File: src/rtl/cskipa_pipe.sv
// rtl/cskipa_pipe.sv - pipelined carry-skip adder/subtractor with valid/ready stream handshake
module cskipa_pipe #(
    parameter int WIDTH  = 41,
    parameter int BLOCK  = 4,
    parameter int STAGES = 3
) (
    input  logic             i_clk,
    input  logic             i_rst_n,
    input  logic             i_valid,
    output logic             o_ready,
    input  logic [WIDTH-1:0] i_add_term1,
    input  logic [WIDTH-1:0] i_add_term2,
    input  logic             i_cin,
    input  logic             i_sub,
    output logic             o_valid,
    input  logic             i_ready,
    output logic [WIDTH-1:0] o_sum,
    output logic             o_cout,
    output logic             o_ovf
);

    localparam int NBLK = (WIDTH + BLOCK - 1) / BLOCK;
    localparam int IW   = $clog2(WIDTH);
    // Operand registers are only needed between stages; keep at least one so the array is legal
    localparam int OPN  = (STAGES > 1) ? STAGES - 1 : 1;

    generate
        if (WIDTH < 2 || BLOCK < 1 || BLOCK > WIDTH || STAGES < 1 || STAGES > NBLK) begin : g_bad_param
            $error("cskipa_pipe: WIDTH/BLOCK/STAGES out of range");
        end
    endgenerate

    // Per-stage state: valid, inter-stage carry, sum bits completed so far
    logic [STAGES-1:0]            v_q;
    logic [STAGES-1:0]            c_q;
    logic [STAGES-1:0][WIDTH-1:0] s_q;
    // Operands still needed by later stages (full vectors, upper blocks not yet consumed)
    logic [OPN-1:0][WIDTH-1:0]    a_q;
    logic [OPN-1:0][WIDTH-1:0]    b_q;
    // Overflow is resolved in the last stage, which always owns the top block
    logic                         ovf_q;

    // Stage inputs and combinational stage results
    logic [STAGES-1:0]            v_in;
    logic [STAGES-1:0]            c_in;
    logic [STAGES-1:0][WIDTH-1:0] s_in;
    logic [STAGES-1:0][WIDTH-1:0] a_in;
    logic [STAGES-1:0][WIDTH-1:0] b_in;
    logic [STAGES-1:0]            c_nxt;
    logic [STAGES-1:0][WIDTH-1:0] s_nxt;
    logic                         ovf_nxt;

    logic [STAGES-1:0]            ld;
    logic                         ld_free;

    // Bubble-collapsing load enables: a stage loads if it or any stage downstream has room
    always_comb begin
        ld_free = i_ready;
        ld      = '0;
        for (int k = STAGES - 1; k >= 0; k--) begin
            ld_free = ld_free | ~v_q[k];
            ld[k]   = ld_free;
        end
    end

    genvar k;
    generate
        for (k = 0; k < STAGES; k++) begin : g_stage
            localparam int LO = (k * NBLK) / STAGES;
            localparam int HI = ((k + 1) * NBLK) / STAGES;

            logic [WIDTH-1:0] sum_w;
            logic             carry_w;
            logic             rc;
            logic             pall;
            logic             p;
            logic [IW-1:0]    idx;

            if (k == 0) begin : g_src_in
                // Subtraction folds into the adder as A + ~B + ~borrow
                assign v_in[0] = i_valid;
                assign a_in[0] = i_add_term1;
                assign b_in[0] = i_add_term2 ^ {WIDTH{i_sub}};
                assign c_in[0] = i_cin ^ i_sub;
                assign s_in[0] = '0;
            end else begin : g_src_prev
                assign v_in[k] = v_q[k-1];
                assign a_in[k] = a_q[k-1];
                assign b_in[k] = b_q[k-1];
                assign c_in[k] = c_q[k-1];
                assign s_in[k] = s_q[k-1];
            end

            // Evaluate this stage's skip blocks: ripple inside a block, bypass it when fully propagating
            always_comb begin
                sum_w   = s_in[k];
                carry_w = c_in[k];
                rc      = 1'b0;
                pall    = 1'b1;
                p       = 1'b0;
                idx     = '0;
                for (int j = LO; j < HI; j++) begin
                    rc   = carry_w;
                    pall = 1'b1;
                    for (int i = j * BLOCK; (i < j * BLOCK + BLOCK) && (i < WIDTH); i++) begin
                        idx        = IW'(i);
                        p          = a_in[k][idx] ^ b_in[k][idx];
                        sum_w[idx] = p ^ rc;
                        rc         = (a_in[k][idx] & b_in[k][idx]) | (p & rc);
                        pall       = pall & p;
                    end
                    carry_w = pall ? carry_w : rc;
                end
            end

            assign s_nxt[k] = sum_w;
            assign c_nxt[k] = carry_w;
        end
    endgenerate

    assign ovf_nxt = (a_in[STAGES-1][WIDTH-1] == b_in[STAGES-1][WIDTH-1])
                   && (s_nxt[STAGES-1][WIDTH-1] != a_in[STAGES-1][WIDTH-1]);

    // Pipeline registers; data only moves on a valid load so held outputs stay stable
    always_ff @(posedge i_clk or negedge i_rst_n) begin
        if (!i_rst_n) begin
            v_q   <= '0;
            c_q   <= '0;
            s_q   <= '0;
            a_q   <= '0;
            b_q   <= '0;
            ovf_q <= 1'b0;
        end else begin
            for (int s = 0; s < STAGES; s++) begin
                if (ld[s]) begin
                    v_q[s] <= v_in[s];
                    if (v_in[s]) begin
                        c_q[s] <= c_nxt[s];
                        s_q[s] <= s_nxt[s];
                    end
                end
            end
            for (int s = 0; s < STAGES - 1; s++) begin
                if (ld[s] && v_in[s]) begin
                    a_q[s] <= a_in[s];
                    b_q[s] <= b_in[s];
                end
            end
            if (ld[STAGES-1] && v_in[STAGES-1]) begin
                ovf_q <= ovf_nxt;
            end
        end
    end

    assign o_ready = ld[0];
    assign o_valid = v_q[STAGES-1];
    assign o_sum   = s_q[STAGES-1];
    assign o_cout  = c_q[STAGES-1];
    assign o_ovf   = ovf_q;

endmodule
File: config.mk
export PLATFORM = ihp-sg13g2
export DESIGN_NAME = cskipa_pipe
export DESIGN_NICKNAME = d
export VERILOG_FILES = /design/src/rtl/cskipa_pipe.sv
export SDC_FILE = /design/constraint.sdc
export NUM_CORES = 1
export LEC_CHECK = 0
export ABC_AREA = 1
export BUFFER_PORTS_ARGS = -buffer_cell sg13g2_buf_2
export CORE_UTILIZATION = 30
export CTS_CLUSTER_SIZE = 8
export DETAILED_ROUTE_END_ITERATION = 8
export GPL_TIMING_DRIVEN = 1
export PLACE_DENSITY_LB_ADDON = 0.25
export SKIP_LAST_GASP = 1
export SLEW_MARGIN = 20
export SYNTH_ARGS = -nofsm -noshare
export SYNTH_HDL_FRONTEND = slang
export SYNTH_SLANG_ARGS = --single-unit
File: constraint.sdc
create_clock -name i_clk -period 3.15 [get_ports i_clk]
set_input_delay 0.63 -clock i_clk [delete_from_list [all_inputs] [get_ports i_clk]]
set_output_delay 0.63 -clock i_clk [all_outputs]
set_load 0.05 [all_outputs]
==> reports/results.txt <==
Slew at the pin closest to its max-slew limit: 0.448 ns
Final setup violating endpoints: 0
Max-capacitance violation count: 0
Maximum clock skew at final layout: 0.0107 ns
Buf/Inv on CP: 0
Core Footprint: 48300 um2
Lkg Pwr: 2.03 uW
Via count of the first global-routing pass: 6066
Required time of the critical path: 3.39 ns
Class of the tightest hold or removal check: reg2reg
Post-synthesis instance area: 14600 um2
Average wire length per cell after detail routing: 25.6 um
Aggregate routed wire length: 25300 um
Number of sinks on the clock net: 172
Worst-case setup slack after placement: 0.505 ns
Crit path top cell by count: nand2_2
Simple-gate portion of the synthesized area: 11.8%
Initial detailed-routing violation count: 165
Clock period minus worst slack: 2.28 ns
HPWL reported at the end of detailed placement: 19400 um
CTS Hold Buffers Added: 0
Clock transition at the registers of the reported paths: 0.03 ns
Clock H-tree levels: 5
IR Drop Worst-Case VDD: 5630 uV
Worst slew margin relative to its limit: 82.1%
Number of max-fanout violations in the final report: 1
Startpoint of the lowest-slack hold path: b_in[74]
Cell type of the slowest stage on the worst timing path: dfrbpq_1
Tot Pwr: 8230 uW
Routed vias: 5419
Share of the synthesized area in compound gates (AO/OA/AOI/OAI): 6.99%
Maximum single-stage delay on the critical path: 0.19 ns
Total clock buffers created by CTS: 49
Cell family with most CP delay: simple AND/OR/NAND/NOR gates
Worst-case setup margin in the final layout: 0.867 ns
Mux cell area share after synthesis: 8.58%
Upper clock frequency limit: 438 MHz
Total negative slack: 0 ns
Crit. End Element: flip-flop
Number of library cell types mapped by synthesis: 24
Number of optimization iterations in the first detailed-route pass: 4
Y dimension of the die: 256 um
Global router's overall resource usage: 5.25%
Number of ports placed on the die boundary: 133
# port buffers: 132
Tapcell Cnt: 0
Post-CTS setup buffers: 0
Drt via density: 5.49
Antenna Violating Nets Remaining: 0
NumNets Final: 1065
Number of gates given a new drive strength after cts: 0
Cell count after synthesis: 754
Total grt overflow: 0
Data arrival at the endpoint of the critical path: 2.52 ns
Largest family of logic cells by synthesized area: simple AND/OR/NAND/NOR gates
Proportion of synthesized chip area in sequential cells: 57.7%
Share of final-layout standard cells stronger than drive strength 1: 22.1%
Failing checks: fanout limit
Post-Synthesis Mean Instance Area: 19.4 um2
Count of state elements after synthesis: 172
Reg-to-reg startpoint: a_in[110]
Maximum clock path buffer count: 3
Worst Path Max Fanout: 3
Clock tree from TritonCTS: done
CP Launch Point: a_in[110]
Largest net degree at the start of global routing: 17
Global-route wire length before repair: 39300 um
Initial Util: 30.3%
Total inserted antenna cells: 0
Number of rows created at floorplan: 58
Setup repair after global routing missed its margin: no
Source-to-sink clock delay at the later pin of the worst-skew pair: 0.38 ns
Layout-stage area growth over the synthesis result: 20.6%
Final hold violation count: 0
Outcome: finished, violations left
Width of the chip: 256 um
Number of antenna violations at the first check in global routing: 0
Parity-gate share of the synthesized area counting xor and xnor cells: 11.7%
Kind of launch point of the worst setup path: flip-flop
Yosys Warn Count: 1
Synthesized netlist net count: 842
Category of the most critical setup path: reg2reg
Final Slew Violations: 0
Count of unresolved DRC violations after routing: 0
Power density cells: 467 nW/um2
Crit share post-route: 72.5%
Final GP Congestion: 0.521
Die outline area: 65400 um2
Root buf cell: buf_8
cell usage after synthesis:
library cell	instances	share of area [%]
xnor2_1	68	6.8
inv_4	1	0.074
mux2_1	68	8.4
a21o_1	2	0.17
dfrbpq_1	172	58
mux2_2	1	0.14
buf_8	3	0.48
nand2_1	126	6.3
a21oi_2	1	0.099
a21oi_1	48	3.0
nand3_1	7	0.43
buf_1	29	1.4
o21ai_1	59	3.7
nand3b_1	1	0.087
and2_1	1	0.062
nor2b_1	2	0.12
nor2_2	2	0.15
buf_4	1	0.099
xor2_1	50	5.0
inv_1	31	1.2
a22oi_1	1	0.074
nor2_1	50	2.5
nand2_2	28	2.1
nand2b_1	2	0.12
metrics by stage:
step	std cells	instance area [um2]	util [%]	hold WS (ns)
finish	987	17600	36.5	0.288
detailed placement	926	16100	33.2	0.279
floorplan	754	14600	-	0.267
global placement	926	16100	33.2	0.277
CTS	987	17600	36.5	0.281
global route	987	17600	36.5	0.291
where the power goes:
group	internal, uW	switching [uW]
logic	749	1090
clock network	1520	723
registers	3880	273
total	6150	2090
worst reg2reg max path: stages (launching register included):
cell and delay, ns:
dfrbpq_1 0.19, xor2_1 0.15, nand2_1 0.07, o21ai_1 0.09
nand2_2 0.07, o21ai_1 0.08, nand2_2 0.07, o21ai_1 0.08
nand2_2 0.07, o21ai_1 0.09, nand2_2 0.07, o21ai_1 0.09
nand2_2 0.07, o21ai_1 0.08, nand2_2 0.07, o21ai_1 0.08
nand2_2 0.07, o21ai_1 0.09, nand2_2 0.08, nand2_2 0.05
nand2_2 0.05, nand2_2 0.05, nand2_2 0.05, nand2_2 0.05
nand2_2 0.07, nand3_1 0.07, nand3_1 0.09, o21ai_1 0.05
layer usage:
metal | routed length (um) | GRT usage, % | up-vias | share of wire, %
Metal2 | 12700 | 11.4 | 2362 | 50
Metal1 | - | - | 3051 | -
Metal5 | 0 | 0 | - | 0
Metal4 | 21 | 0 | 0 | 0.083
Metal3 | 12500 | 9.72 | 6 | 50
sequential cells by signal, indices dropped and copies added, names as in the netlist:
register and count:
o_ovf 1, o_sum 41, a_in 42, c_q 3
v_q 3, b_in 42, g_stage.sum_w 40
cell usage in the layout (no fill, tap or decap), types with 28 or more instances in the layout:
| master | synthesis | layout |
|---|---|---|
| dfrbpq_1 | 172 | 172 |
| buf_2 | 0 | 136 |
| nand2_1 | 126 | 126 |
| buf_1 | 29 | 69 |
| mux2_1 | 68 | 68 |
| xnor2_1 | 68 | 68 |
| o21ai_1 | 59 | 59 |
| nor2_1 | 50 | 50 |
| xor2_1 | 50 | 50 |
| a21oi_1 | 48 | 48 |
| inv_1 | 31 | 43 |
| buf_8 | 3 | 33 |
| nand2_2 | 28 | 28 |
cell families (layout without fill, tap and decap cells):
group / after synthesis / count (layout)
buf+inv: 65 / 298
compound gates: 111 / 111
flops: 172 / 172
mux: 69 / 69
xor+xnor: 118 / 118
simple gates: 219 / 219
final cells by class:
| type | instances | area, um2 |
|---|---|---|
| Clock inverter | 12 | 65.3 |
| Clock buffer | 49 | 1500 |
| Multi-Input combinational cell | 517 | 5710 |
| Fill cell | 3062 | 30700 |
| Inverter | 32 | 180 |
| Sequential cell | 172 | 8430 |
| Timing Repair Buffer | 205 | 1730 |
final timing paths:
path	end	slack (ns)	cells past startpoint
min in group asynchronous	o_sum[20]	0.56	1
max in group asynchronous	b_in[122]	1.81	4
worst min register to register	b_in[115]	0.29	2
worst min-delay path	b_in[115]	0.29	2
worst max register to register	c_q[2]	0.87	27
worst max-delay path	c_q[2]	0.87	27
No activity file was read; power rests on OpenSTA's default activity.
